This run uses the IHP SG13G2 PDK with a modified .lib file. The gates' delay, capacitance and power values were changed, so the results differ from those of the original IHP SG13G2. The other PDK files (.lef, .gds, wire RC) are unchanged.

### config.mk
export PLATFORM = ihp-sg13g2
export DESIGN_NAME = thcomp_mc
export DESIGN_NICKNAME = d
export VERILOG_FILES = /design/src/rtl/thcomp_mc_pkg.sv /design/src/rtl/thcomp_ch_eval.sv /design/src/rtl/thcomp_mc.sv
export SDC_FILE = /design/constraint.sdc
export NUM_CORES = 1
export LEC_CHECK = 0
export BUFFER_PORTS_ARGS = -buffer_cell sg13g2_buf_2
export CAP_MARGIN = 10
export CORE_MARGIN = 35
export CORE_UTILIZATION = 30
export CTS_BUF_LIST = sg13g2_buf_8 sg13g2_buf_16
export DETAILED_ROUTE_END_ITERATION = 6
export LIB_FILES = /design/modified/sg13g2_stdcell_typ_1p20V_25C.lib
export PLACE_DENSITY = 0.54
export SYNTH_ARGS = -nofsm -noshare
export SYNTH_HDL_FRONTEND = slang
export SYNTH_SLANG_ARGS = --single-unit
### constraint.sdc
create_clock -name clk -period 2 [get_ports clk]
set_input_delay 0.4 -clock clk [delete_from_list [all_inputs] [get_ports clk]]
set_output_delay 0.4 -clock clk [all_outputs]
set_load 0.02 [all_outputs]
### src/rtl/thcomp_mc_pkg.sv
// Shared definitions for the multi-channel threshold comparator: FSM states,
// register map, MODE bit positions and reset defaults.
package thcomp_mc_pkg;

    typedef enum logic [1:0] {
        ST_IDLE = 2'd0,
        ST_CMP  = 2'd1,
        ST_DONE = 2'd2
    } state_t;

    localparam int unsigned ADDR_TH_HI   = 0;
    localparam int unsigned ADDR_TH_LO   = 1;
    localparam int unsigned ADDR_HIT_CNT = 2;
    localparam int unsigned ADDR_MODE    = 3;
    localparam int unsigned ADDR_STATUS  = 4;

    localparam int unsigned MODE_SIGNED = 0;
    localparam int unsigned MODE_HYST   = 1;
    localparam int unsigned MODE_SCLR   = 2;

    localparam int unsigned RST_TH_HI   = 0;
    localparam int unsigned RST_TH_LO   = 0;
    localparam int unsigned RST_HIT_CNT = 1;
    localparam int unsigned RST_MODE    = 0;

endpackage

### src/rtl/thcomp_ch_eval.sv
// Combinational single-channel evaluator: threshold crossing with optional
// hysteresis and signed compare, plus consecutive-hit qualification.
module thcomp_ch_eval #(
    parameter int unsigned WIDTH = 16,
    parameter int unsigned CNT_W = 4
) (
    input  logic [WIDTH-1:0] i_sample,
    input  logic             i_d,
    input  logic [CNT_W-1:0] i_cnt,
    input  logic [WIDTH-1:0] i_th_hi,
    input  logic [WIDTH-1:0] i_th_lo,
    input  logic [CNT_W-1:0] i_hit_cnt,
    input  logic             i_signed,
    input  logic             i_hyst,
    output logic             o_d,
    output logic [CNT_W-1:0] o_cnt
);

    logic             w_gt_hi;
    logic             w_lt_lo;
    logic             w_cross;
    logic [CNT_W-1:0] w_hit_eff;
    logic [CNT_W:0]   w_cnt_inc;

    always_comb begin
        w_gt_hi = i_signed ? ($signed(i_sample) > $signed(i_th_hi)) : (i_sample > i_th_hi);
        w_lt_lo = i_signed ? ($signed(i_sample) < $signed(i_th_lo)) : (i_sample < i_th_lo);
        if (i_d) begin
            w_cross = i_hyst ? w_lt_lo : !w_gt_hi;
        end else begin
            w_cross = w_gt_hi;
        end
    end

    // HIT_CNT of 0 behaves as 1; the increment is one bit wider so the compare never wraps
    assign w_hit_eff = (i_hit_cnt == '0) ? CNT_W'(1) : i_hit_cnt;
    assign w_cnt_inc = {1'b0, i_cnt} + (CNT_W+1)'(1);

    always_comb begin
        o_d   = i_d;
        o_cnt = '0;
        if (w_cross) begin
            if (w_cnt_inc >= {1'b0, w_hit_eff}) begin
                o_d   = !i_d;
                o_cnt = '0;
            end else begin
                o_cnt = (i_cnt == '1) ? i_cnt : i_cnt + CNT_W'(1);
            end
        end
    end

endmodule

### src/rtl/thcomp_mc.sv
// Multi-channel threshold comparator: captures a frame of samples and evaluates
// channels serially through one shared evaluator, then reports the decision vector.
module thcomp_mc
    import thcomp_mc_pkg::*;
#(
    parameter int unsigned WIDTH  = 16,
    parameter int unsigned N_CH   = 4,
    parameter int unsigned CNT_W  = 4,
    parameter int unsigned ADDR_W = 3
) (
    input  logic                  clk,
    input  logic                  rst_n,
    input  logic                  ematop_thcompmc_start,
    input  logic [N_CH*WIDTH-1:0] ematop_thcompmc_data,
    input  logic                  cfg_we,
    input  logic [ADDR_W-1:0]     cfg_addr,
    input  logic [WIDTH-1:0]      cfg_data_in,
    output logic [WIDTH-1:0]      cfg_data_out,
    output logic [N_CH-1:0]       thcompmc_ctrltop_data,
    output logic                  thcompmc_ctrltop_finish,
    output logic                  thcompmc_ctrltop_busy
);

    localparam int unsigned CH_W = (N_CH > 1) ? $clog2(N_CH) : 1;

    state_t                r_state;
    state_t                w_state_nxt;
    logic [CH_W-1:0]       r_ch;
    logic [N_CH*WIDTH-1:0] r_data;
    logic [WIDTH-1:0]      r_th_hi, r_th_lo, r_snap_hi, r_snap_lo;
    logic [CNT_W-1:0]      r_hit_cnt, r_snap_hit;
    logic [1:0]            r_mode, r_snap_mode;
    logic [N_CH-1:0]       r_d, r_out, w_d_upd;
    logic [CNT_W-1:0]      r_cnt [N_CH];
    logic                  w_last, w_sclr, w_d_nxt;
    logic [CNT_W-1:0]      w_cnt_nxt;
    logic [WIDTH-1:0]      w_rd;

    assign w_last = (r_ch == CH_W'(N_CH-1));
    assign w_sclr = cfg_we && (cfg_addr == ADDR_W'(ADDR_MODE)) &&
                    cfg_data_in[MODE_SCLR] && (r_state == ST_IDLE);

    thcomp_ch_eval #(.WIDTH(WIDTH), .CNT_W(CNT_W)) u_eval (
        .i_sample  (r_data[r_ch*WIDTH +: WIDTH]),
        .i_d       (r_d[r_ch]),
        .i_cnt     (r_cnt[r_ch]),
        .i_th_hi   (r_snap_hi),
        .i_th_lo   (r_snap_lo),
        .i_hit_cnt (r_snap_hit),
        .i_signed  (r_snap_mode[MODE_SIGNED]),
        .i_hyst    (r_snap_mode[MODE_HYST]),
        .o_d       (w_d_nxt),
        .o_cnt     (w_cnt_nxt)
    );

    always_comb begin
        w_d_upd       = r_d;
        w_d_upd[r_ch] = w_d_nxt;
    end

    always_ff @(posedge clk or negedge rst_n) begin
        if (!rst_n) r_state <= ST_IDLE;
        else        r_state <= w_state_nxt;
    end

    always_comb begin
        w_state_nxt = r_state;
        case (r_state)
            ST_IDLE: if (ematop_thcompmc_start) w_state_nxt = ST_CMP;
            ST_CMP:  if (w_last) w_state_nxt = ST_DONE;
            ST_DONE: w_state_nxt = ST_IDLE;
            default: w_state_nxt = ST_IDLE;
        endcase
    end

    always_ff @(posedge clk or negedge rst_n) begin
        if (!rst_n) begin
            r_ch        <= '0;
            r_data      <= '0;
            r_th_hi     <= WIDTH'(RST_TH_HI);
            r_th_lo     <= WIDTH'(RST_TH_LO);
            r_hit_cnt   <= CNT_W'(RST_HIT_CNT);
            r_mode      <= 2'(RST_MODE);
            r_snap_hi   <= WIDTH'(RST_TH_HI);
            r_snap_lo   <= WIDTH'(RST_TH_LO);
            r_snap_hit  <= CNT_W'(RST_HIT_CNT);
            r_snap_mode <= 2'(RST_MODE);
            r_d         <= '0;
            r_out       <= '0;
            for (int unsigned i = 0; i < N_CH; i++) r_cnt[i] <= '0;
        end else begin
            if (cfg_we) begin
                case (cfg_addr)
                    ADDR_W'(ADDR_TH_HI):   r_th_hi   <= cfg_data_in;
                    ADDR_W'(ADDR_TH_LO):   r_th_lo   <= cfg_data_in;
                    ADDR_W'(ADDR_HIT_CNT): r_hit_cnt <= cfg_data_in[CNT_W-1:0];
                    ADDR_W'(ADDR_MODE):    r_mode    <= cfg_data_in[1:0];
                    default: ;
                endcase
            end
            // Soft-clear is gated to IDLE, so it never collides with CMP updates
            if (w_sclr) begin
                r_d <= '0;
                for (int unsigned i = 0; i < N_CH; i++) r_cnt[i] <= '0;
            end
            case (r_state)
                ST_IDLE: begin
                    if (ematop_thcompmc_start) begin
                        r_data      <= ematop_thcompmc_data;
                        r_snap_hi   <= r_th_hi;
                        r_snap_lo   <= r_th_lo;
                        r_snap_hit  <= r_hit_cnt;
                        r_snap_mode <= r_mode;
                        r_ch        <= '0;
                    end
                end
                ST_CMP: begin
                    r_d         <= w_d_upd;
                    r_cnt[r_ch] <= w_cnt_nxt;
                    if (w_last) r_out <= w_d_upd;
                    else        r_ch  <= r_ch + CH_W'(1);
                end
                default: ;
            endcase
        end
    end

    always_comb begin
        w_rd = '0;
        case (cfg_addr)
            ADDR_W'(ADDR_TH_HI):   w_rd = r_th_hi;
            ADDR_W'(ADDR_TH_LO):   w_rd = r_th_lo;
            ADDR_W'(ADDR_HIT_CNT): w_rd[CNT_W-1:0] = r_hit_cnt;
            ADDR_W'(ADDR_MODE):    w_rd[1:0] = r_mode;
            ADDR_W'(ADDR_STATUS):  w_rd[N_CH-1:0] = r_d;
            default:               w_rd = '0;
        endcase
    end

    assign cfg_data_out            = w_rd;
    assign thcompmc_ctrltop_data   = r_out;
    assign thcompmc_ctrltop_finish = (r_state == ST_DONE);
    assign thcompmc_ctrltop_busy   = (r_state != ST_IDLE);

endmodule

### ihp-sg13g2_excerpts/config.mk
# Excerpt of ihp-sg13g2/config.mk
# A value set with ?= is a default, which the design's own settings replace.
export DONT_USE_CELLS += \
sg13g2_lgcp_1 \
sg13g2_sighold \
sg13g2_slgcp_1 \
sg13g2_dfrbp_2
export IO_PLACER_V ?= Metal2
export IO_PLACER_H ?= Metal3
export CORE_MARGIN ?= 17.5
export PLACE_DENSITY ?= 0.65
export MIN_ROUTING_LAYER    ?= Metal2
export MAX_ROUTING_LAYER    ?= Metal5
### ihp-sg13g2_excerpts/tech.lef
# Excerpt of ihp-sg13g2/lef/sg13g2_tech.lef
LAYER Metal1
  TYPE ROUTING ;
  DIRECTION HORIZONTAL ;
  PITCH 0.42 ;
  WIDTH 0.16 ;
END Metal1
LAYER Metal2
  TYPE ROUTING ;
  DIRECTION VERTICAL ;
  PITCH 0.48 ;
  WIDTH 0.20 ;
END Metal2
LAYER Metal3
  TYPE ROUTING ;
  DIRECTION HORIZONTAL ;
  PITCH 0.42 ;
  WIDTH 0.20 ;
END Metal3
LAYER Metal4
  TYPE ROUTING ;
  DIRECTION VERTICAL ;
  PITCH 0.48 ;
  WIDTH 0.20 ;
END Metal4
LAYER Metal5
  TYPE ROUTING ;
  DIRECTION HORIZONTAL ;
  PITCH 0.42 ;
  WIDTH 0.20 ;
END Metal5
# Excerpt of ihp-sg13g2/lef/sg13g2_stdcell.lef
SITE CoreSite
  CLASS CORE ;
  SIZE 0.48 BY 3.78 ;
END CoreSite
### ihp-sg13g2_excerpts/setRC.tcl
# Excerpt of ihp-sg13g2/setRC.tcl
# kohm/um and pF/um, for estimates until the routed wires are extracted.
set_layer_rc -layer Metal2 -resistance 2.53519E-03 -capacitance 1.69121E-04
set_layer_rc -layer Metal3 -resistance 1.54329E-03 -capacitance 1.82832E-04
set_layer_rc -layer Metal4 -resistance 6.31424E-04 -capacitance 1.66454E-04
set_layer_rc -layer Metal5 -resistance 6.84051E-04 -capacitance 8.57431E-05
set_wire_rc -signal -resistance 2.07259E-03 -capacitance 1.73072E-04
set_wire_rc -clock -resistance 2.48603E-03 -capacitance 1.44812E-04
### ihp-sg13g2_excerpts/modified/cells.lib
/* modified .lib (not the original values) */
/* Excerpt of the modified library that the flow read. It holds, for a selection of cell families,
   the type with the most total area after synthesis of run 1. Some cells of the worst setup path
   after layout of run 1 are included. Delay tables are given for some arcs of that path, cut to the
   rows and columns near its slews and loads. Of an arc's conditions, only those that set its delay
   on the path are kept. Further tables are examples, with their first few index points only. Other
   cells, attributes and tables are omitted. */
/* /design/modified/sg13g2_stdcell_typ_1p20V_25C.lib (modified) */
library (sg13g2_stdcell_typ_1p20V_25C) {
  delay_model : table_lookup;
  capacitive_load_unit (1,pf);
  leakage_power_unit : "1pW";
  time_unit : "1ns";
  voltage_unit : "1V";
  input_threshold_pct_fall : 50;
  input_threshold_pct_rise : 50;
  nom_voltage : 1.2;
  output_threshold_pct_fall : 50;
  output_threshold_pct_rise : 50;
  slew_lower_threshold_pct_fall : 20;
  slew_lower_threshold_pct_rise : 20;
  slew_upper_threshold_pct_fall : 80;
  slew_upper_threshold_pct_rise : 80;
  power_lut_template (POWER_7x7ds1) {
    variable_1 : input_transition_time;
    variable_2 : total_output_net_capacitance;
  }
  lu_table_template (TIMING_DELAY_7x7ds1) {
    variable_1 : input_net_transition;
    variable_2 : total_output_net_capacitance;
  }
  power_lut_template (passive_POWER_7x1ds1) {
    variable_1 : input_transition_time;
  }
  cell (sg13g2_a21oi_1) {
    area : 9.072;
    cell_leakage_power : 91.5816;
    pin (Y) {
      direction : "output";
      function : "!((A1*A2)+B1)";
    }
    pin (A1) {
      direction : "input";
      capacitance : 0.00247141;
      rise_capacitance : 0.00244845;
      fall_capacitance : 0.00249437;
    }
    pin (A2) {
      direction : "input";
      capacitance : 0.00250058;
      rise_capacitance : 0.00253857;
      fall_capacitance : 0.00246259;
    }
    pin (B1) {
      direction : "input";
      capacitance : 0.0023602;
      rise_capacitance : 0.00241802;
      fall_capacitance : 0.00230239;
    }
  }
  cell (sg13g2_a221oi_1) {
    area : 14.5152;
    pin (Y) {
      direction : "output";
      function : "!((A1*A2)+(B1*B2)+C1)";
      timing () {
        related_pin : "A2";
        timing_sense : negative_unate;
        timing_type : combinational;
        when : "(A1 * B1 * !B2 * !C1)";
        cell_rise (TIMING_DELAY_7x7ds1) {
          index_1 ("0.0186, 0.0966, 0.174");
          index_2 ("0.001, 0.0234");
          values ( \
            "0.0759174, 0.203699", \
            "0.0952883, 0.223874", \
            "0.108448, 0.238862" \
          );
        }
      }
    }
    pin (A1) {
      direction : "input";
      capacitance : 0.00243257;
      rise_capacitance : 0.00241182;
      fall_capacitance : 0.00245332;
    }
    pin (A2) {
      direction : "input";
      capacitance : 0.00246203;
      rise_capacitance : 0.00250162;
      fall_capacitance : 0.00242244;
    }
    pin (B1) {
      direction : "input";
      capacitance : 0.00239811;
      rise_capacitance : 0.00239129;
      fall_capacitance : 0.00240494;
    }
    pin (B2) {
      direction : "input";
      capacitance : 0.00247688;
      rise_capacitance : 0.0025299;
      fall_capacitance : 0.00242387;
    }
    pin (C1) {
      direction : "input";
      capacitance : 0.00234184;
      rise_capacitance : 0.00240536;
      fall_capacitance : 0.00227831;
    }
  }
  cell (sg13g2_and2_1) {
    area : 9.072;
    cell_leakage_power : 53.6679;
    pin (X) {
      direction : "output";
      function : "(A*B)";
    }
    pin (A) {
      direction : "input";
      capacitance : 0.0021866;
      rise_capacitance : 0.00218816;
      fall_capacitance : 0.00218504;
    }
    pin (B) {
      direction : "input";
      capacitance : 0.00218106;
      rise_capacitance : 0.00222697;
      fall_capacitance : 0.00213516;
    }
  }
  cell (sg13g2_and4_1) {
    area : 14.5152;
    pin (X) {
      direction : "output";
      function : "(A*B*C*D)";
      timing () {
        related_pin : "D";
        timing_sense : positive_unate;
        timing_type : combinational;
        cell_fall (TIMING_DELAY_7x7ds1) {
          index_1 ("0.0966, 0.174, 0.3294");
          index_2 ("0.001, 0.0234, 0.039");
          values ( \
            "0.0773368, 0.117704, 0.141586", \
            "0.0962247, 0.137564, 0.161418", \
            "0.124305, 0.167513, 0.19141" \
          );
        }
      }
    }
    pin (A) {
      direction : "input";
      capacitance : 0.002038;
      rise_capacitance : 0.0020265;
      fall_capacitance : 0.0020495;
    }
    pin (B) {
      direction : "input";
      capacitance : 0.00214638;
      rise_capacitance : 0.00217602;
      fall_capacitance : 0.00211673;
    }
    pin (C) {
      direction : "input";
      capacitance : 0.00214242;
      rise_capacitance : 0.00218007;
      fall_capacitance : 0.00210477;
    }
    pin (D) {
      direction : "input";
      capacitance : 0.00214927;
      rise_capacitance : 0.00219504;
      fall_capacitance : 0.00210349;
    }
  }
  cell (sg13g2_buf_1) {
    area : 7.2576;
    cell_leakage_power : 44.1268;
    pin (X) {
      direction : "output";
      function : "A";
    }
    pin (A) {
      direction : "input";
      capacitance : 0.00226339;
      rise_capacitance : 0.00229273;
      fall_capacitance : 0.00223405;
    }
  }
  cell (sg13g2_buf_2) {
    area : 9.072;
    pin (X) {
      direction : "output";
      function : "A";
      timing () {
        related_pin : "A";
        timing_sense : positive_unate;
        timing_type : combinational;
        cell_rise (TIMING_DELAY_7x7ds1) {
          index_1 ("0.0186, 0.0966, 0.174");
          index_2 ("0.001, 0.0468, 0.078");
          values ( \
            "0.033641, 0.0757212, 0.10198", \
            "0.056105, 0.0988338, 0.125064", \
            "0.0706398, 0.114257, 0.140528" \
          );
        }
      }
    }
    pin (A) {
      direction : "input";
      capacitance : 0.00261926;
      rise_capacitance : 0.002663;
      fall_capacitance : 0.00257552;
    }
  }
  cell (sg13g2_dfrbpq_1) {
    area : 48.9888;
    cell_leakage_power : 199.101;
    pin (Q) {
      direction : "output";
      function : "IQ";
      timing () {
        related_pin : "CLK";
        timing_sense : non_unate;
        timing_type : rising_edge;
        cell_rise (TIMING_DELAY_7x7ds1) {
          index_1 ("0.0186, 0.0966");
          index_2 ("0.039, 0.0648, 0.108");
          values ( \
            "0.135085, 0.171738, 0.232705", \
            "0.154598, 0.191069, 0.252076" \
          );
        }
      }
    }
    pin (CLK) {
      direction : "input";
      capacitance : 0.00227114;
      rise_capacitance : 0.00243487;
      fall_capacitance : 0.00208012;
      internal_power () {
        rise_power (passive_POWER_7x1ds1) {
          index_1 ("0.0186, 0.0966");
          values ( \
            "0.00916884, 0.00884821" \
          );
        }
      }
    }
    pin (D) {
      direction : "input";
      capacitance : 0.00116409;
      rise_capacitance : 0.00115581;
      fall_capacitance : 0.00117237;
    }
    pin (RESET_B) {
      direction : "input";
      capacitance : 0.00417106;
      rise_capacitance : 0.0041792;
      fall_capacitance : 0.00416427;
    }
    ff (IQ,IQN) {
      clear : "RESET_B'";
      clocked_on : "CLK";
      next_state : "D";
    }
  }
  cell (sg13g2_inv_1) {
    area : 5.4432;
    cell_leakage_power : 28.3514;
    pin (Y) {
      direction : "output";
      function : "!(A)";
      timing () {
        related_pin : "A";
        timing_sense : negative_unate;
        timing_type : combinational;
        cell_fall (TIMING_DELAY_7x7ds1) {
          index_1 ("0.0186, 0.0966, 0.174");
          index_2 ("0.001, 0.0234, 0.039");
          values ( \
            "0.014714, 0.0533897, 0.0788899", \
            "0.0293663, 0.087209, 0.115057", \
            "0.037301, 0.112402, 0.145167" \
          );
        }
      }
    }
    pin (A) {
      direction : "input";
      capacitance : 0.00298215;
      rise_capacitance : 0.00303597;
      fall_capacitance : 0.00292834;
    }
  }
  cell (sg13g2_mux2_1) {
    area : 18.144;
    cell_leakage_power : 155.194;
    pin (X) {
      direction : "output";
      function : "(!S*A0)+(S*A1)";
      internal_power () {
        related_pin : "S";
        rise_power (POWER_7x7ds1) {
          index_1 ("0.0186, 0.0966, 0.174");
          index_2 ("0.001, 0.0234");
          values ( \
            "0.0117998, 0.0122946", \
            "0.0116811, 0.0121507", \
            "0.0116405, 0.0120181" \
          );
        }
      }
    }
    pin (A0) {
      direction : "input";
      capacitance : 0.0020298;
      rise_capacitance : 0.0020608;
      fall_capacitance : 0.0019988;
    }
    pin (A1) {
      direction : "input";
      capacitance : 0.00210577;
      rise_capacitance : 0.00213664;
      fall_capacitance : 0.00207489;
    }
    pin (S) {
      direction : "input";
      capacitance : 0.00368673;
      rise_capacitance : 0.00372051;
      fall_capacitance : 0.00365294;
    }
  }
  cell (sg13g2_mux4_1) {
    area : 38.1024;
    pin (X) {
      direction : "output";
      function : "(A0*(!S0*!S1))+(A1*(S0*!S1))+(A2*(!S0*S1))+(A3*(S0*S1))";
      timing () {
        related_pin : "S0";
        timing_sense : positive_unate;
        timing_type : combinational;
        when : "(!A2 * A3 * S1)";
        cell_rise (TIMING_DELAY_7x7ds1) {
          index_1 ("0.0186, 0.0966, 0.174");
          index_2 ("0.001, 0.0234");
          values ( \
            "0.107221, 0.179079", \
            "0.141171, 0.213194", \
            "0.166932, 0.240375" \
          );
        }
      }
    }
    pin (A0) {
      direction : "input";
      capacitance : 0.00203115;
      rise_capacitance : 0.00206289;
      fall_capacitance : 0.00199941;
    }
    pin (A1) {
      direction : "input";
      capacitance : 0.00201461;
      rise_capacitance : 0.0020444;
      fall_capacitance : 0.00198483;
    }
    pin (A2) {
      direction : "input";
      capacitance : 0.00203017;
      rise_capacitance : 0.00206064;
      fall_capacitance : 0.00199969;
    }
    pin (A3) {
      direction : "input";
      capacitance : 0.00207525;
      rise_capacitance : 0.00210487;
      fall_capacitance : 0.00204562;
    }
    pin (S0) {
      direction : "input";
      capacitance : 0.00602161;
      rise_capacitance : 0.00717638;
      fall_capacitance : 0.00486684;
    }
    pin (S1) {
      direction : "input";
      capacitance : 0.00366318;
      rise_capacitance : 0.00370351;
      fall_capacitance : 0.00362284;
    }
  }
  cell (sg13g2_nand2_1) {
    area : 7.2576;
    cell_leakage_power : 68.2463;
    pin (Y) {
      direction : "output";
      function : "!(A*B)";
    }
    pin (A) {
      direction : "input";
      capacitance : 0.00202015;
      rise_capacitance : 0.00204935;
      fall_capacitance : 0.00199095;
    }
    pin (B) {
      direction : "input";
      capacitance : 0.00208468;
      rise_capacitance : 0.00216722;
      fall_capacitance : 0.00200214;
    }
  }
  cell (sg13g2_nand4_1) {
    area : 10.8864;
    pin (Y) {
      direction : "output";
      function : "!(A*B*C*D)";
      timing () {
        related_pin : "B";
        timing_sense : negative_unate;
        timing_type : combinational;
        cell_fall (TIMING_DELAY_7x7ds1) {
          index_1 ("0.0186, 0.0966");
          index_2 ("0.001, 0.0234");
          values ( \
            "0.0541296, 0.18939", \
            "0.0737994, 0.213731" \
          );
        }
      }
    }
    pin (A) {
      direction : "input";
      capacitance : 0.00200972;
      rise_capacitance : 0.00203173;
      fall_capacitance : 0.00198771;
    }
    pin (B) {
      direction : "input";
      capacitance : 0.00210724;
      rise_capacitance : 0.00217489;
      fall_capacitance : 0.00203958;
    }
    pin (C) {
      direction : "input";
      capacitance : 0.00212035;
      rise_capacitance : 0.00219689;
      fall_capacitance : 0.0020438;
    }
    pin (D) {
      direction : "input";
      capacitance : 0.00209954;
      rise_capacitance : 0.00218489;
      fall_capacitance : 0.00201419;
    }
  }
  cell (sg13g2_nor2_1) {
    area : 7.2576;
    cell_leakage_power : 34.8279;
    pin (Y) {
      direction : "output";
      function : "!(A+B)";
      timing () {
        related_pin : "B";
        timing_sense : negative_unate;
        timing_type : combinational;
        cell_fall (TIMING_DELAY_7x7ds1) {
          index_1 ("0.0186, 0.0966, 0.174");
          index_2 ("0.001, 0.0234, 0.039");
          values ( \
            "0.0188673, 0.0634169, 0.0930615", \
            "0.037149, 0.103012, 0.135184", \
            "0.0469075, 0.132575, 0.170442" \
          );
        }
      }
    }
    pin (A) {
      direction : "input";
      capacitance : 0.0026758;
      rise_capacitance : 0.00265072;
      fall_capacitance : 0.00270088;
    }
    pin (B) {
      direction : "input";
      capacitance : 0.00256877;
      rise_capacitance : 0.00263364;
      fall_capacitance : 0.0025039;
    }
  }
  cell (sg13g2_o21ai_1) {
    area : 9.072;
    cell_leakage_power : 84.8488;
    pin (Y) {
      direction : "output";
      function : "!((A1+A2)*B1)";
      timing () {
        related_pin : "A1";
        timing_sense : negative_unate;
        timing_type : combinational;
        cell_rise (TIMING_DELAY_7x7ds1) {
          index_1 ("0.0186, 0.0966");
          index_2 ("0.001, 0.0234");
          values ( \
            "0.0447838, 0.14983", \
            "0.0638834, 0.171541" \
          );
        }
      }
      internal_power () {
        related_pin : "B1";
        rise_power (POWER_7x7ds1) {
          index_1 ("0.0186, 0.0966, 0.174");
          index_2 ("0.001, 0.0234, 0.039");
          values ( \
            "0.0022785, 0.00296946, 0.0029592", \
            "0.00207216, 0.00265191, 0.00270434", \
            "0.00227165, 0.00245729, 0.00264074" \
          );
        }
      }
    }
    pin (A1) {
      direction : "input";
      capacitance : 0.00313554;
      rise_capacitance : 0.00322169;
      fall_capacitance : 0.0030494;
    }
    pin (A2) {
      direction : "input";
      capacitance : 0.00310676;
      rise_capacitance : 0.00328061;
      fall_capacitance : 0.0029329;
    }
    pin (B1) {
      direction : "input";
      capacitance : 0.00298496;
      rise_capacitance : 0.00306865;
      fall_capacitance : 0.00290127;
    }
  }
  cell (sg13g2_or2_1) {
    area : 9.072;
    cell_leakage_power : 89.6181;
    pin (X) {
      direction : "output";
      function : "(A+B)";
      timing () {
        related_pin : "A";
        timing_sense : positive_unate;
        timing_type : combinational;
        cell_rise (TIMING_DELAY_7x7ds1) {
          index_1 ("0.0186, 0.0966");
          index_2 ("0.001, 0.0234");
          values ( \
            "0.038893, 0.0844153", \
            "0.064536, 0.110419" \
          );
        }
      }
    }
    pin (A) {
      direction : "input";
      capacitance : 0.00229594;
      rise_capacitance : 0.00228715;
      fall_capacitance : 0.00230472;
    }
    pin (B) {
      direction : "input";
      capacitance : 0.00213632;
      rise_capacitance : 0.00218453;
      fall_capacitance : 0.0020881;
    }
  }
  cell (sg13g2_xnor2_1) {
    area : 14.5152;
    cell_leakage_power : 159.709;
    pin (Y) {
      direction : "output";
      function : "!(A^B)";
      timing () {
        related_pin : "A";
        timing_sense : non_unate;
        timing_type : combinational;
        cell_rise (TIMING_DELAY_7x7ds1) {
          index_1 ("0.0186, 0.0966");
          index_2 ("0.001, 0.0234, 0.039");
          values ( \
            "0.0342695, 0.117441, 0.174099", \
            "0.0516208, 0.137707, 0.194594" \
          );
        }
      }
    }
    pin (A) {
      direction : "input";
      capacitance : 0.00607153;
      rise_capacitance : 0.00610738;
      fall_capacitance : 0.00603569;
    }
    pin (B) {
      direction : "input";
      capacitance : 0.00549537;
      rise_capacitance : 0.00551838;
      fall_capacitance : 0.00547237;
    }
  }
}
Results with the modified .lib:
# Cells and area after synthesis of run 1, for the excerpt's cell types
synth_cells_by_type:
  columns: ["cell_type", "count", "area_um2"]
  rows:
  - ["dfrbpq_1", 168, 8230.1]
  - ["mux2_1", 154, 2794.2]
  - ["mux4_1", 21, 800.2]
  - ["o21ai_1", 48, 435.5]
  - ["nand2_1", 57, 413.7]
  - ["buf_1", 42, 304.8]
  - ["nor2_1", 35, 254.0]
  - ["a21oi_1", 25, 226.8]
  - ["inv_1", 40, 217.7]
  - ["a221oi_1", 13, 188.7]
  - ["xnor2_1", 6, 87.1]
  - ["and2_1", 9, 81.6]
  - ["nand4_1", 5, 54.4]
  - ["or2_1", 6, 54.4]
  - ["and4_1", 2, 29.0]
  - ["buf_2", 3, 27.2]
  - ["types not in the excerpt (16)", 121, 1394.7]
  - ["all cells", 755, 15594.2]

# Cell delays on the worst setup path of the routed design of run 1
# With extracted wires. A load is pins plus wire; the timer also models wire resistance, so a delay can differ from the table's value at that load.
layout_path_start:
  kind: "register -> register"
  launch_clk_at_ns: 0.2033
layout_arcs:
  columns: ["cell_type", "arc", "edge_in_out", "wire_delay_in_ns", "input_slew_ns", "fanout", "output_load_pF", "arc_delay_ns"]
  rows:
  - ["dfrbpq_1", "CLK->Q", "rise->rise", 0.0000, 0.0142, 8, 0.0676, 0.1738]
  - ["buf_2", "A->X", "rise->rise", 0.0007, 0.1413, 8, 0.0494, 0.1097]
  - ["buf_2", "A->X", "rise->rise", 0.0004, 0.0648, 7, 0.0597, 0.0996]
  - ["buf_1", "A->X", "rise->rise", 0.0014, 0.0767, 7, 0.0348, 0.1033]
  - ["mux4_1", "S0->X", "rise->rise", 0.0003, 0.0884, 3, 0.0184, 0.1932]
  - ["inv_1", "A->Y", "rise->fall", 0.0004, 0.0836, 4, 0.0156, 0.0623]
  - ["a221oi_1", "A2->Y", "fall->rise", 0.0001, 0.0492, 1, 0.0033, 0.0968]
  - ["nand4_1", "B->Y", "rise->fall", 0.0000, 0.0706, 1, 0.0086, 0.1139]
  - ["and4_1", "D->X", "fall->fall", 0.0001, 0.0991, 1, 0.0036, 0.0827]
  - ["o21ai_1", "A1->Y", "fall->rise", 0.0000, 0.0179, 2, 0.0154, 0.1122]
  - ["nor2_1", "B->Y", "rise->fall", 0.0004, 0.1226, 1, 0.0033, 0.0478]
  - ["a22oi_1", "B1->Y", "fall->rise", 0.0000, 0.0313, 5, 0.0208, 0.1148]
  - ["buf_1", "A->X", "rise->rise", 0.0003, 0.1308, 8, 0.0399, 0.1224]
  - ["o21ai_1", "A1->Y", "rise->fall", 0.0010, 0.1008, 1, 0.0028, 0.0553]
layout_capture:
  arrival_time_ns: 1.6963
  required_ns: 2.1442
  slack_ns: 0.4480

Results with the modified .lib:
==> impl_results.rst, run 1 <==
.. list-table::
   :header-rows: 1

   * - Metric
     - Value
   * - Status
     - finished, violations left
   * - Violations in the final reports
     - max-fanout violations
   * - Hold Path Stages
     - 2
   * - Pins over their fanout limit
     - 1
   * - Count of hold-fix buffers inserted at cts
     - 0
   * - GR Layer Usage Metal2
     - 0.111
   * - R2R Path Start
     - r_ch[1]$_DFFE_PN0P_
   * - GP Congestion
     - 0.517
   * - Design internal power
     - 10400 uW
   * - Ordered cell list for the critical path
     - buf_2 > buf_2 > buf_1 > mux4_1 > inv_1 > a221oi_1 > nand4_1 > and4_1 > o21ai_1 > nor2_1 > a22oi_1 > buf_1 > o21ai_1
   * - Wire length of the first global-routing pass
     - 49300 um
   * - Arr. time, crit path
     - 1.70 ns
   * - Clock Latency Late Sink
     - 0.21 ns
   * - Drt total wl
     - 33600 um
   * - Slowest CP cell
     - mux4_1
   * - Post-synthesis instance total
     - 755
   * - Part of the power in registers
     - 0.425
   * - Cell taking the most area after synthesis
     - dfrbpq_1
   * - Pre-Repair DR Iteration Count
     - 4
   * - Standard-cell rows
     - 59
   * - Leakage power of the design
     - 1.11 uW
   * - Share of power burned in the clock network
     - 0.216
   * - Area share of the leading cell type in the synthesized netlist
     - 0.528
   * - Switching share of power
     - 0.269
   * - Synth Net Count
     - 842
   * - Worst setup skew after layout
     - 0.00398 ns
   * - # port buffers
     - 108
   * - CP endpoint kind
     - flop
   * - Count of cells along the worst register-to-register path
     - 13
   * - Routed via count divided by cell count
     - 6.37
   * - Share of cells above drive strength 1
     - 0.173
   * - Final Instance Area
     - 0.0181 mm2
   * - Yosys cell types
     - 32
   * - DPL Wire Length
     - 27300 um
   * - Routed length on Metal2
     - 16900 um
   * - Number of nets in the final layout
     - 1015
   * - Detail Route Metal3 WL
     - 16400 um
   * - Worst setup slack for register-to-register paths
     - 0.45 ns
   * - DP Area
     - 0.0165 mm2
   * - Largest delay share family, worst path
     - buffers and inverters
   * - Number of storage elements in the synthesis netlist
     - 168
   * - Beginning of the worst hold path
     - r_cnt[4]$_DFF_PN0_
   * - Setup repair after global routing missed its margin
     - no
   * - Setup Crit Path Kind
     - reg -> reg
   * - Launching element of the worst setup path
     - r_ch[1]$_DFFE_PN0P_
   * - Highest net fanout along the worst path
     - 8
   * - Post-synthesis sequential area ratio
     - 0.528
   * - Metal3 Usage GRT
     - 0.0880
   * - Max-slew violation count
     - 0
   * - Tap cells
     - 0
   * - Maximum clock rate
     - 644 MHz
   * - Routed Antenna Nets
     - 0
   * - Count of routing violations after the opening detailed-route iteration
     - 245
   * - Type of origin of the critical path
     - flop
   * - Via count of the first global-routing pass
     - 6538
   * - Area added between synthesis and finish
     - 15.8%
   * - Top cells by area, synth
     - dfrbpq_1, mux2_1, mux4_1
   * - Count of endpoints failing setup in the final report
     - 0
   * - Clk sink count
     - 168
   * - Class of the tightest hold or removal check
     - reg -> reg
   * - DRC violation count after routing
     - 0
   * - Power per cell area
     - 790 mW/mm2
   * - ANT cells
     - 0
   * - Effective utilization at floorplan
     - 0.307
   * - Buffers from clock root to sink, at most
     - 3
   * - Mean instance size in the synthesized netlist
     - 20.7 um2
   * - CTS resizes
     - 0
   * - Initial antenna violation count
     - 0
   * - Max-capacitance violation count
     - 0
   * - Maximum resistive drop on vdd
     - 6.67 mV
   * - Routed wire length on Metal4
     - 310 um
   * - Metal4 Usage GRT
     - 0.000142
   * - Sum Neg Setup Slack
     - 0 ns
   * - Endpoint of the lowest-slack register-to-register path
     - r_cnt[14]$_DFF_PN0_
   * - Post-CTS Setup Inserts
     - 0
   * - Wire per inst
     - 36.0 um
   * - Total number of vias
     - 5949
   * - CTS Root Cell
     - buf_8
   * - Die Footprint
     - 0.0888 mm2
   * - Post-Synthesis Cell Area
     - 0.0156 mm2
   * - Maximum number of pins on one net before global-route repair
     - 17
   * - Comb power frac
     - 0.360
   * - Clock buffers created by TritonCTS
     - 49
   * - Post-layout worst setup margin
     - 0.448 ns
   * - Max-Slew Margin vs Limit
     - 0.891
   * - Count of endpoints failing hold in the final timing report
     - 0
   * - Number of buffer and inverter instances along the worst setup path
     - 5
   * - Hold Path Sink
     - r_cnt[4]$_DFF_PN0_
   * - Period utilisation layout
     - 0.776
   * - Total global routing overflow
     - 0
   * - Horizontal extent of the die
     - 298 um
   * - Slew at the pin with the worst max-slew slack
     - 0.273 ns
   * - Total number of yosys warnings
     - 1
   * - Setup WS pre-CTS
     - 0.455 ns
   * - Overall global routing resource usage
     - 0.0493
   * - Die extent in y
     - 298 um
   * - H-Tree Depth
     - 5
   * - Net Switching
     - 3840 uW
   * - Clock tree from TritonCTS
     - built
   * - CP max stage delay
     - 0.19 ns
   * - GRT Max-Usage Layer
     - Metal2
   * - Clock input transition at the sequential cells of the worst setup and hold paths
     - 0.02 ns
   * - Min Tclk post-route
     - 1.55 ns
   * - Critical path data required time
     - 2.14 ns
   * - Number of top-level design ports
     - 109
   * - Std-Cell Core Area
     - 0.0507 mm2
[cell usage after synthesis]
cell type  number
dfrbpq_1      168
nor2_1         35
o21ai_1        48
nand3b_1       10
nand4_1         5
or4_1           1
and3_1          6
nor4_1          1
a21oi_1        25
a21o_1          6
nor4_2          1
buf_1          42
or3_1           2
nor3_1          7
buf_16          3
nor2b_1         8
buf_2           3
a22oi_1        16
xor2_1          3
or2_2           2
buf_4           6
mux2_1        154
and4_1          2
and2_1          9
or2_1           6
nand2_1        57
mux4_1         21
xnor2_1         6
nand2b_1       29
nand3_1        20
a221oi_1       13
inv_1          40
[power groups by stage]
stage / combinational [uW] / clock, uW / sequential, uW
after global placement: 5090 / 0 / 6150
after detailed placement: 5130 / 0 / 6110
after floorplan: 4540 / 0 / 5740
after CTS: 5150 / 3110 / 6110
final: 5130 / 3080 / 6060
after global routing: 5610 / 3270 / 6240
[flip-flops by register name, summed over array words and instances (netlist names)]
| signal | flops |
|---|---|
| r_th_hi | 16 |
| r_snap_mode | 2 |
| thcompmc_ctrltop_data | 4 |
| r_hit_cnt | 4 |
| r_data | 64 |
| r_snap_lo | 16 |
| r_ch | 2 |
| r_state | 2 |
| r_th_lo | 16 |
| r_snap_hit | 4 |
| r_cnt | 16 |
| r_d | 4 |
| r_snap_hi | 16 |
| r_mode | 2 |
[cells by family (layout without fill, tap and decap cells)]
logic type      Yosys count  count (layout)  synth area share
mux                     175             175             0.230
compound gates          108             108            0.0706
flops                   168             168             0.528
xor+xnor                  9               9           0.00838
simple gates            201             201             0.113
buf+inv                  94             273            0.0496
[cells in the final DEF, fill, tap and decap left out, drive strengths merged, types with 2 or more instances in the layout]
cell type / synthesis / layout
nor2: 35 / 35
or3: 2 / 2
a21oi: 25 / 25
nor2b: 8 / 8
a22oi: 16 / 16
buf: 54 / 225
and2: 9 / 9
nor3: 7 / 7
and3: 6 / 6
xnor2: 6 / 6
nor4: 2 / 2
nand4: 5 / 5
mux2: 154 / 154
o21ai: 48 / 48
nand3: 20 / 20
dfrbpq: 168 / 168
xor2: 3 / 3
a221oi: 13 / 13
and4: 2 / 2
nand2b: 29 / 29
nand2: 57 / 57
a21o: 6 / 6
nand3b: 10 / 10
mux4: 21 / 21
or2: 8 / 8
inv: 40 / 48
[metrics by stage]
| step | hold WS [ns] | total power [uW] | utilization | std cells |
|---|---|---|---|---|
| after floorplan | 0.137 | 10300 | - | 755 |
| after global placement | 0.143 | 11200 | 0.326 | 877 |
| after detailed placement | 0.147 | 11200 | 0.326 | 877 |
| after CTS | 0.150 | 14400 | 0.356 | 934 |
| after global routing | 0.156 | 15100 | 0.356 | 934 |
| final | 0.147 | 14300 | 0.356 | 934 |
[how the worst max path moves through the flow]
stage / cells past startpoint / slack [ns] / end
after floorplan: 5 / 0.81 / cfg_data_out[0]
after CTS: 13 / 0.44 / r_cnt[14]$_DFF_PN0_
after global placement: 11 / 0.50 / r_cnt[6]$_DFF_PN0_
after global routing: 13 / 0.30 / r_cnt[14]$_DFF_PN0_
after detailed placement: 13 / 0.46 / r_cnt[14]$_DFF_PN0_
final: 13 / 0.45 / r_cnt[14]$_DFF_PN0_
[worst register-to-register path, delay by kind of cell, from the launching register on]
| family | cells | stage delay (ns) |
|---|---|---|
| compound gates | 4 | 0.38 |
| buf+inv | 5 | 0.49 |
| flops | 1 | 0.17 |
| mux | 1 | 0.19 |
| simple gates | 3 | 0.24 |
[layer usage]
| layer | vias to the layer above | part of all wire |
|---|---|---|
| Metal5 | - | 0.000030 |
| Metal4 | 2 | 0.0092 |
| Metal3 | 70 | 0.49 |
| Metal2 | 2696 | 0.50 |
| Metal1 | 3181 | - |
[layout make-up]
cell class / count / area, um2
Clock buffer: 49 / 1500
Clock inverter: 8 / 43.5
Fill cell: 3187 / 32700
Inverter: 40 / 218
Multi-Input combinational cell: 493 / 6590
Sequential cell: 168 / 8230
Timing Repair Buffer: 176 / 1480
(Power assumes the default switching activity.)
==> run 2, diff against run 1 <==
--- a/config.mk
+++ b/config.mk
@@ -5,6 +5,7 @@
 export SDC_FILE = /design/constraint.sdc
 export NUM_CORES = 1
 export LEC_CHECK = 0
+export ABC_AREA = 1
 export BUFFER_PORTS_ARGS = -buffer_cell sg13g2_buf_2
 export CAP_MARGIN = 10
 export CORE_MARGIN = 35
==> constraint.sdc (replaced) <==
create_clock -name clk -period 1.5 [get_ports clk]
set_input_delay 0.3 -clock clk [delete_from_list [all_inputs] [get_ports clk]]
set_output_delay 0.3 -clock clk [all_outputs]
set_load 0.02 [all_outputs]
Results with the modified .lib:
==> run 2 against run 1 <==
  * The run still ends with max-fanout violations unresolved
  * Largest power group unchanged
  * Final area grew 0.80%
  * Die area shrank 0.88%
  * Synthesized area shrank 1.2%
  * Synthesized cell count grew 31%
  * Final cell count grew 29%
  * Sequential share of layout area shrank 0.35 points
  * Sequential power grew 27%
  * Via count grew 19%
  * Power grew 24%
  * Maximum frequency grew 17%
  * First-iteration DRC count shrank 4.1%
  * Wire length grew 6.7%
==> impl_results.rst, run 2 <==
.. list-table::
   :header-rows: 1

   * - Metric
     - Value
   * - Status
     - finished, violations left
   * - Violations in the final reports
     - max-fanout violations
   * - # port buffers
     - 108 (unchanged)
   * - Maximum clock rate
     - 756 MHz (+17%)
   * - Tap cells
     - 0 (unchanged)
   * - Leading cell type in the layout, fill and taps excluded
     - nand2_1
   * - Buffers from clock root to sink, at most
     - 3 (unchanged)
   * - R2R Path Start
     - r_ch[0]$_DFFE_PN0P_
   * - Core utilization of the finished layout
     - 0.360 (+0.00438)
   * - Setup Crit Path Kind
     - reg -> reg
   * - Final Instance Area
     - 0.0182 mm2 (+0.80%)
   * - Commonest cells after routing, fill and taps aside
     - nand2_1, o21ai_1, dfrbpq_1
   * - Type of origin of the critical path
     - flop
   * - Pre-Repair DR Iteration Count
     - 4 (unchanged)
   * - Synth Flop Type
     - dfrbpq_1
   * - Die extent in y
     - 297 um (-0.44%)
   * - Std-Cell Core Area
     - 0.0505 mm2 (-0.42%)
   * - Area added between synthesis and finish
     - 18.1%
   * - Yosys cell types
     - 36 (+13%)
   * - Cell taking the most area after synthesis
     - dfrbpq_1
   * - Total number of yosys warnings
     - 1 (unchanged)
   * - Max-slew violation count
     - 0 (unchanged)
   * - DRC violation count after routing
     - 0 (unchanged)
   * - Highest net fanout along the worst path
     - 7 (-1)
   * - Period utilisation layout
     - 0.882 (+0.106)
   * - Pins over their fanout limit
     - 1 (unchanged)
   * - Register with the highest flop count
     - r_data
   * - Post-synthesis instance total
     - 990 (+31%)
   * - Sum Neg Setup Slack
     - 0 ns (unchanged)
   * - GP Congestion
     - 0.539 (+4.4%)
   * - Worst setup skew after layout
     - 0.0159 ns (+0.0119 ns)
   * - Number of cells in the finished layout apart from fillers
     - 1207 (+29%)
   * - Share of cells above drive strength 1
     - 0.177 (+0.00385)
   * - Number of nets in the final layout
     - 1288 (+27%)
   * - Effective utilization at floorplan
     - 0.305 (-0.00225)
   * - Standard-cell rows
     - 59 (unchanged)
   * - Clock input transition at the sequential cells of the worst setup and hold paths
     - 0.01 ns (about the same)
   * - Via count of the first global-routing pass
     - 7507 (+15%)
   * - CTS Root Cell
     - buf_8
   * - Routed via count divided by cell count
     - 5.84 (-8.3%)
   * - Area share of the leading cell type in the synthesized netlist
     - 0.534 (+0.00614)
   * - Number of flip-flops under the largest register name
     - 64 (unchanged)
   * - Min Tclk post-route
     - 1.32 ns (-0.229 ns)
   * - Clk sink count
     - 168 (unchanged)
   * - Post-synthesis sequential area ratio
     - 0.534 (+0.00614)
   * - Number of top-level design ports
     - 109 (unchanged)
   * - CP endpoint kind
     - flop
   * - Synth top cells by count
     - nand2_1, o21ai_1, dfrbpq_1
   * - Power per cell area
     - 973 mW/mm2 (+23%)
   * - Drt total wl
     - 35900 um (+6.7%)
   * - Slew at the pin with the worst max-slew slack
     - 0.284 ns (+0.0109 ns)
   * - H-Tree Depth
     - 5 (unchanged)
   * - Horizontal extent of the die
     - 297 um (-0.44%)
   * - Wire per inst
     - 29.7 um (-17%)
   * - Clock buffers created by TritonCTS
     - 49 (unchanged)
   * - Die Footprint
     - 0.0880 mm2 (-0.88%)
   * - Total number of vias
     - 7051 (+19%)
   * - Maximum number of pins on one net before global-route repair
     - 17 (unchanged)
   * - Overall global routing resource usage
     - 0.0529 (+0.00358)
   * - Beginning of the worst hold path
     - r_th_hi[0]$_DFFE_PN0P_
   * - Arr. time, crit path
     - 1.46 ns (-0.24 ns)
   * - Count of endpoints failing hold in the final timing report
     - 0 (unchanged)
   * - Count of routing violations after the opening detailed-route iteration
     - 235 (-4.1%)
   * - Critical path data required time
     - 1.64 ns (-0.50 ns)
   * - Max-capacitance violation count
     - 0 (unchanged)
   * - Number of storage elements in the synthesis netlist
     - 168 (unchanged)
   * - Count of hold-fix buffers inserted at cts
     - 0 (unchanged)
   * - Number of instances in the placed design
     - 1142 (+30%)
   * - Most frequent cell after synthesis
     - nand2_1
   * - Clock Latency Late Sink
     - 0.21 ns (about the same)
   * - Maximum resistive drop on vdd
     - 21.1 mV (+220%)
   * - Initial antenna violation count
     - 0 (unchanged)
   * - ANT cells
     - 0 (unchanged)
   * - Launching element of the worst setup path
     - r_ch[0]$_DFFE_PN0P_
   * - Post-Synthesis Cell Area
     - 0.0154 mm2 (-1.2%)
   * - Power after layout
     - 17700 uW (+24%)
   * - Routed Antenna Nets
     - 0 (unchanged)
   * - Leakage power of the design
     - 1.09 uW (-2.0%)
   * - Top cells by area, synth
     - dfrbpq_1, nand2_1, o21ai_1
   * - DPL Wire Length
     - 29100 um (+6.6%)
   * - Setup repair after global routing missed its margin
     - no
   * - Clock tree from TritonCTS
     - built
   * - Total global routing overflow
     - 0 (unchanged)
   * - Synth Net Count
     - 1077 (+28%)
   * - DP Area
     - 0.0166 mm2 (+0.29%)
   * - Wire length of the first global-routing pass
     - 53100 um (+7.8%)
   * - Mean instance size in the synthesized netlist
     - 15.6 um2 (-25%)
   * - Class of the tightest hold or removal check
     - reg -> reg
   * - Count of endpoints failing setup in the final report
     - 0 (unchanged)
   * - Max-Slew Margin vs Limit
     - 0.887 (-0.00433)
-- run 2: path summary, 6_finish.rpt --
path                                                              to  slack (ns)  cells after the start
worst max register to register                   r_cnt[10]$_DFF_PN0_        0.18                     17
worst min-delay path                          r_th_hi[0]$_DFFE_PN0P_        0.15                      2
worst min register to register                r_th_hi[0]$_DFFE_PN0P_        0.15                      2
worst max-delay path                             r_cnt[10]$_DFF_PN0_        0.18                     17
max in group asynchronous                     r_data[39]$_DFFE_PN0P_        0.88                      4
min in group asynchronous       thcompmc_ctrltop_data[2]$_DFFE_PN0P_        0.23                      1
-- run 2: stage by stage --
stage | setup slack (ns) | hold slack [ns]
floorplan | 0.415 | 0.141
global placement | 0.167 | 0.147
detailed placement | 0.152 | 0.149
CTS | 0.126 | 0.152
global route | 0.00412 | 0.130
finish | 0.177 | 0.151
-- run 2: report_power, final --
group / internal (uW) / switching [uW] / total, uW
combinational: 2600 / 3300 / 5900
sequential: 7060 / 656 / 7720
clock: 2700 / 1390 / 4090
total: 12400 / 5350 / 17700
-- run 2: layer usage --
metal,global-route usage,vias to the layer above,wire (um)
Metal3,0.0982,81,18400
Metal2,0.114,3205,16900
Metal4,0.000143,2,619
Metal1,-,3763,-
Metal5,0,-,53
-- run 2: logic make-up after synthesis --
family                 count (synthesis)  synth area share
AND/OR/NAND/NOR                      404             0.212
AO/OA/AOI/OAI                        198             0.121
buffers and inverters                173            0.0787
flip-flops                           168             0.534
multiplexers                          45            0.0530
XOR/XNOR                               2           0.00188
-- run 2: final cells by class --
cell class	count	area, um2
Clock buffer	49	1500
Clock inverter	8	43.5
Fill cell	3282	32300
Inverter	126	708
Multi-Input combinational cell	649	6000
Sequential cell	168	8230
Timing Repair Buffer	207	1730
-- run 2: what timing repair did --
item,CTS,global route
setup buffers,0,8
setup endpoints to repair,0,14
resized for setup,0,8
-- run 2: critical path, cell delays in order, from the launching register on --
cell and delay (ns):
dfrbpq_1 0.12, nand2_2 0.11, buf_1 0.10, o21ai_1 0.08, nor2_2 0.06, and2_2 0.07
nor2_2 0.05, nor2b_2 0.09, nand3_1 0.06, buf_2 0.06, a21oi_2 0.03, nor2_1 0.03
a21oi_2 0.06, nand3_1 0.09, nand2_1 0.05, nand3_1 0.07, buf_2 0.07, o21ai_1 0.06
==> run 3, diff against run 2 <==
--- a/config.mk
+++ b/config.mk
@@ -5,7 +5,6 @@
 export SDC_FILE = /design/constraint.sdc
 export NUM_CORES = 1
 export LEC_CHECK = 0
-export ABC_AREA = 1
 export BUFFER_PORTS_ARGS = -buffer_cell sg13g2_buf_2
 export CAP_MARGIN = 10
 export CORE_MARGIN = 35
Results with the modified .lib:
==> run 3 against run 2 <==
  * The run still ends with max-fanout violations unresolved
  * Register-to-register slack worse by 0.05 ns
  * Via count down 15%
  * Wire length down 5.2%
  * Sequential power up 4.8%
  * Combinational power up 19%
  * First-iteration DRC count down 5.1%
  * Worst hold slack worse by 0.0063 ns
  * Maximum frequency down 3.3%
  * Setup slack worse by 0.045 ns
  * Largest cell class unchanged
  * Highest routed layer is now Metal4
==> impl_results.rst, run 3 (synthesis results as in run 1) <==
.. list-table::
   :header-rows: 1

   * - Metric
     - Value
   * - Status
     - finished, violations left
   * - Violations in the final reports
     - max-fanout violations
   * - CP max stage delay
     - 0.24 ns (+0.12 ns)
   * - Clock buffers created by TritonCTS
     - 49 (unchanged)
   * - Count of routing violations after the opening detailed-route iteration
     - 223 (-5.1%)
   * - Part of the power in registers
     - 0.420 (-0.016)
   * - Count of endpoints failing hold in the final timing report
     - 0 (unchanged)
   * - DPL Wire Length
     - 27200 um (-6.4%)
   * - Worst setup skew after layout
     - 0.0195 ns (+0.00355 ns)
   * - Buffers from clock root to sink, at most
     - 3 (unchanged)
   * - Commonest cells after routing, fill and taps aside
     - dfrbpq_1, mux2_1, buf_2
   * - Overall global routing resource usage
     - 0.0505 (-0.00242)
   * - Destination of the critical timing path
     - r_cnt[9]$_DFF_PN0_
   * - Core utilization of the finished layout
     - 0.358 (-0.00209)
   * - Number of top-level design ports
     - 109 (unchanged)
   * - Launching element of the worst setup path
     - r_ch[1]$_DFFE_PN0P_
   * - Net Switching
     - 5250 uW (-2.0%)
   * - Count of hold-fix buffers inserted at cts
     - 0 (unchanged)
   * - Clk sink count
     - 168 (unchanged)
   * - Ordered cell list for the critical path
     - buf_2 > mux4_1 > a22oi_1 > nand3b_1 > nor4_2 > buf_2 > a221oi_1 > a221oi_1 > nand3b_1 > a22oi_1 > buf_2 > o21ai_1
   * - Clock Latency Late Sink
     - 0.22 ns (about the same)
   * - Power per cell area
     - 1060 mW/mm2 (+8.9%)
   * - R2R Path Start
     - r_ch[1]$_DFFE_PN0P_
   * - Die extent in y
     - 298 um (+0.44%)
   * - Maximum number of pins on one net before global-route repair
     - 17 (unchanged)
   * - Routed Antenna Nets
     - 0 (unchanged)
   * - Arr. time, crit path
     - 1.52 ns (+0.06 ns)
   * - Count of cells along the worst register-to-register path
     - 12 (-5)
   * - Maximum resistive drop on vdd
     - 11.7 mV (-44%)
   * - DRC violation count after routing
     - 0 (unchanged)
   * - Drt total wl
     - 34000 um (-5.2%)
   * - Period utilisation layout
     - 0.912 (+0.0300)
   * - Maximum clock rate
     - 731 MHz (-3.3%)
   * - Class of the tightest hold or removal check
     - reg -> reg
   * - ANT cells
     - 0 (unchanged)
   * - Type of origin of the critical path
     - flop
   * - Clock tree from TritonCTS
     - built
   * - Max-slew violation count
     - 0 (unchanged)
   * - CP endpoint kind
     - flop
   * - Number of buffer and inverter instances along the worst setup path
     - 3 (unchanged)
   * - Clock input transition at the sequential cells of the worst setup and hold paths
     - 0.02 ns (about the same)
   * - Die Footprint
     - 0.0888 mm2 (+0.89%)
   * - Total number of vias
     - 6024 (-15%)
   * - Slowest CP cell
     - mux4_1
   * - Comb power frac
     - 0.366 (+0.033)
   * - Critical path data required time
     - 1.65 ns (about the same)
   * - H-Tree Depth
     - 5 (unchanged)
   * - Cell with the most instances on the worst path
     - buf_2
   * - Total stage count of the critical path
     - 12 (-5)
   * - Pre-Repair DR Iteration Count
     - 4 (unchanged)
   * - Count of endpoints failing setup in the final report
     - 0 (unchanged)
   * - Largest delay share family, worst path
     - compound AO/OA/AOI/OAI gates
   * - # port buffers
     - 108 (unchanged)
   * - CTS Root Cell
     - buf_8
   * - Share of cells above drive strength 1
     - 0.179 (+0.00203)
   * - Number of nets in the final layout
     - 1029 (-20%)
   * - Routed via count divided by cell count
     - 6.35 (+8.8%)
   * - Switching share of power
     - 0.272 (-0.0297)
   * - Leading cell type in the layout, fill and taps excluded
     - dfrbpq_1
   * - Endpoint of the lowest-slack register-to-register path
     - r_cnt[9]$_DFF_PN0_
   * - Total global routing overflow
     - 0 (unchanged)
   * - Initial antenna violation count
     - 0 (unchanged)
   * - Tap cells
     - 0 (unchanged)
   * - Sum Neg Setup Slack
     - 0 ns (unchanged)
   * - Max-Slew Margin vs Limit
     - 0.897 (+0.00994)
   * - Register with the highest flop count
     - r_data
   * - Via count of the first global-routing pass
     - 6693 (-11%)
   * - Worst setup slack for register-to-register paths
     - 0.13 ns (-0.05 ns)
   * - Horizontal extent of the die
     - 298 um (+0.44%)
   * - Area added between synthesis and finish
     - 16.6%
   * - Number of flip-flops under the largest register name
     - 64 (unchanged)
   * - Leakage power of the design
     - 1.11 uW (+2.0%)
   * - Effective utilization at floorplan
     - 0.307 (+0.00225)
   * - Standard-cell rows
     - 59 (unchanged)
   * - Wire length of the first global-routing pass
     - 50300 um (-5.4%)
   * - Highest net fanout along the worst path
     - 8 (+1)
   * - Pins over their fanout limit
     - 1 (unchanged)
   * - Min Tclk post-route
     - 1.37 ns (+0.0450 ns)
   * - GP Congestion
     - 0.509 (-5.7%)
   * - Std-Cell Core Area
     - 0.0507 mm2 (+0.42%)
   * - Setup Crit Path Kind
     - reg -> reg
   * - Share of power burned in the clock network
     - 0.214 (-0.017)
   * - Max-capacitance violation count
     - 0 (unchanged)
   * - Wire per inst
     - 35.9 um (+21%)
   * - Slew at the pin with the worst max-slew slack
     - 0.259 ns (-0.0249 ns)
   * - Design internal power
     - 14000 uW (+13%)
==> run 3: timing repair <==
action	CTS	global route
endpoints found under the setup margin	0	19
endpoints found under the hold margin	0	0
setup buffers	0	2
gates resized for setup	0	1
==> run 3: power by group through the flow <==
stage	combinational [uW]	sequential (uW)	clock [uW]
after CTS	7040	8140	4170
after global routing	7750	8320	4390
after detailed placement	7010	8150	0
after global placement	6950	8200	0
final	7040	8090	4130
after floorplan	6060	7660	0
==> run 3: layer usage <==
metal / global-route usage / wire [um]
Metal5: 0 / 0
Metal3: 0.0897 / 16600
Metal4: 0.00184 / 336
Metal2: 0.112 / 17100
==> run 3: final cells by class <==
type	count	area (um2)
Timing Repair Buffer	190	1590
Fill cell	3165	32600
Clock buffer	49	1500
Sequential cell	168	8230
Inverter	40	218
Multi-Input combinational cell	493	6590
Clock inverter	8	43.5
==> run 3: worst min-delay path by stage <==
stage | from | to | slack, ns | cells past startpoint
floorplan | r_cnt[6]$_DFF_PN0_ | r_cnt[6]$_DFF_PN0_ | 0.14 | 2
global placement | r_cnt[5]$_DFF_PN0_ | r_cnt[5]$_DFF_PN0_ | 0.14 | 2
detailed placement | r_cnt[10]$_DFF_PN0_ | r_cnt[10]$_DFF_PN0_ | 0.15 | 2
CTS | r_cnt[10]$_DFF_PN0_ | r_cnt[10]$_DFF_PN0_ | 0.15 | 2
global route | ematop_thcompmc_data[30] | r_data[30]$_DFFE_PN0P_ | 0.15 | 2
finish | r_cnt[10]$_DFF_PN0_ | r_cnt[10]$_DFF_PN0_ | 0.14 | 2
==> run 3: through the flow <==
stage / cells / hold WS [ns] / area, um2 / power (uW) / setup slack [ns]
after CTS: 946 / 0.147 / 18200 / 19400 / 0.0416
after floorplan: 755 / 0.137 / 15600 / 13700 / 0.351
final: 948 / 0.145 / 18200 / 19300 / 0.132
after global routing: 948 / 0.147 / 18200 / 20500 / -0.00341
after global placement: 889 / 0.143 / 16600 / 15100 / 0.102
after detailed placement: 889 / 0.145 / 16600 / 15200 / 0.0449
==> run 3: worst register-to-register path: cells and delay by family (launching register included) <==
kind	cells	stage delay [ns]
buffers and inverters	3	0.28
flip-flops	1	0.15
multiplexers	1	0.24
AND/OR/NAND/NOR	3	0.25
AO/OA/AOI/OAI	5	0.39
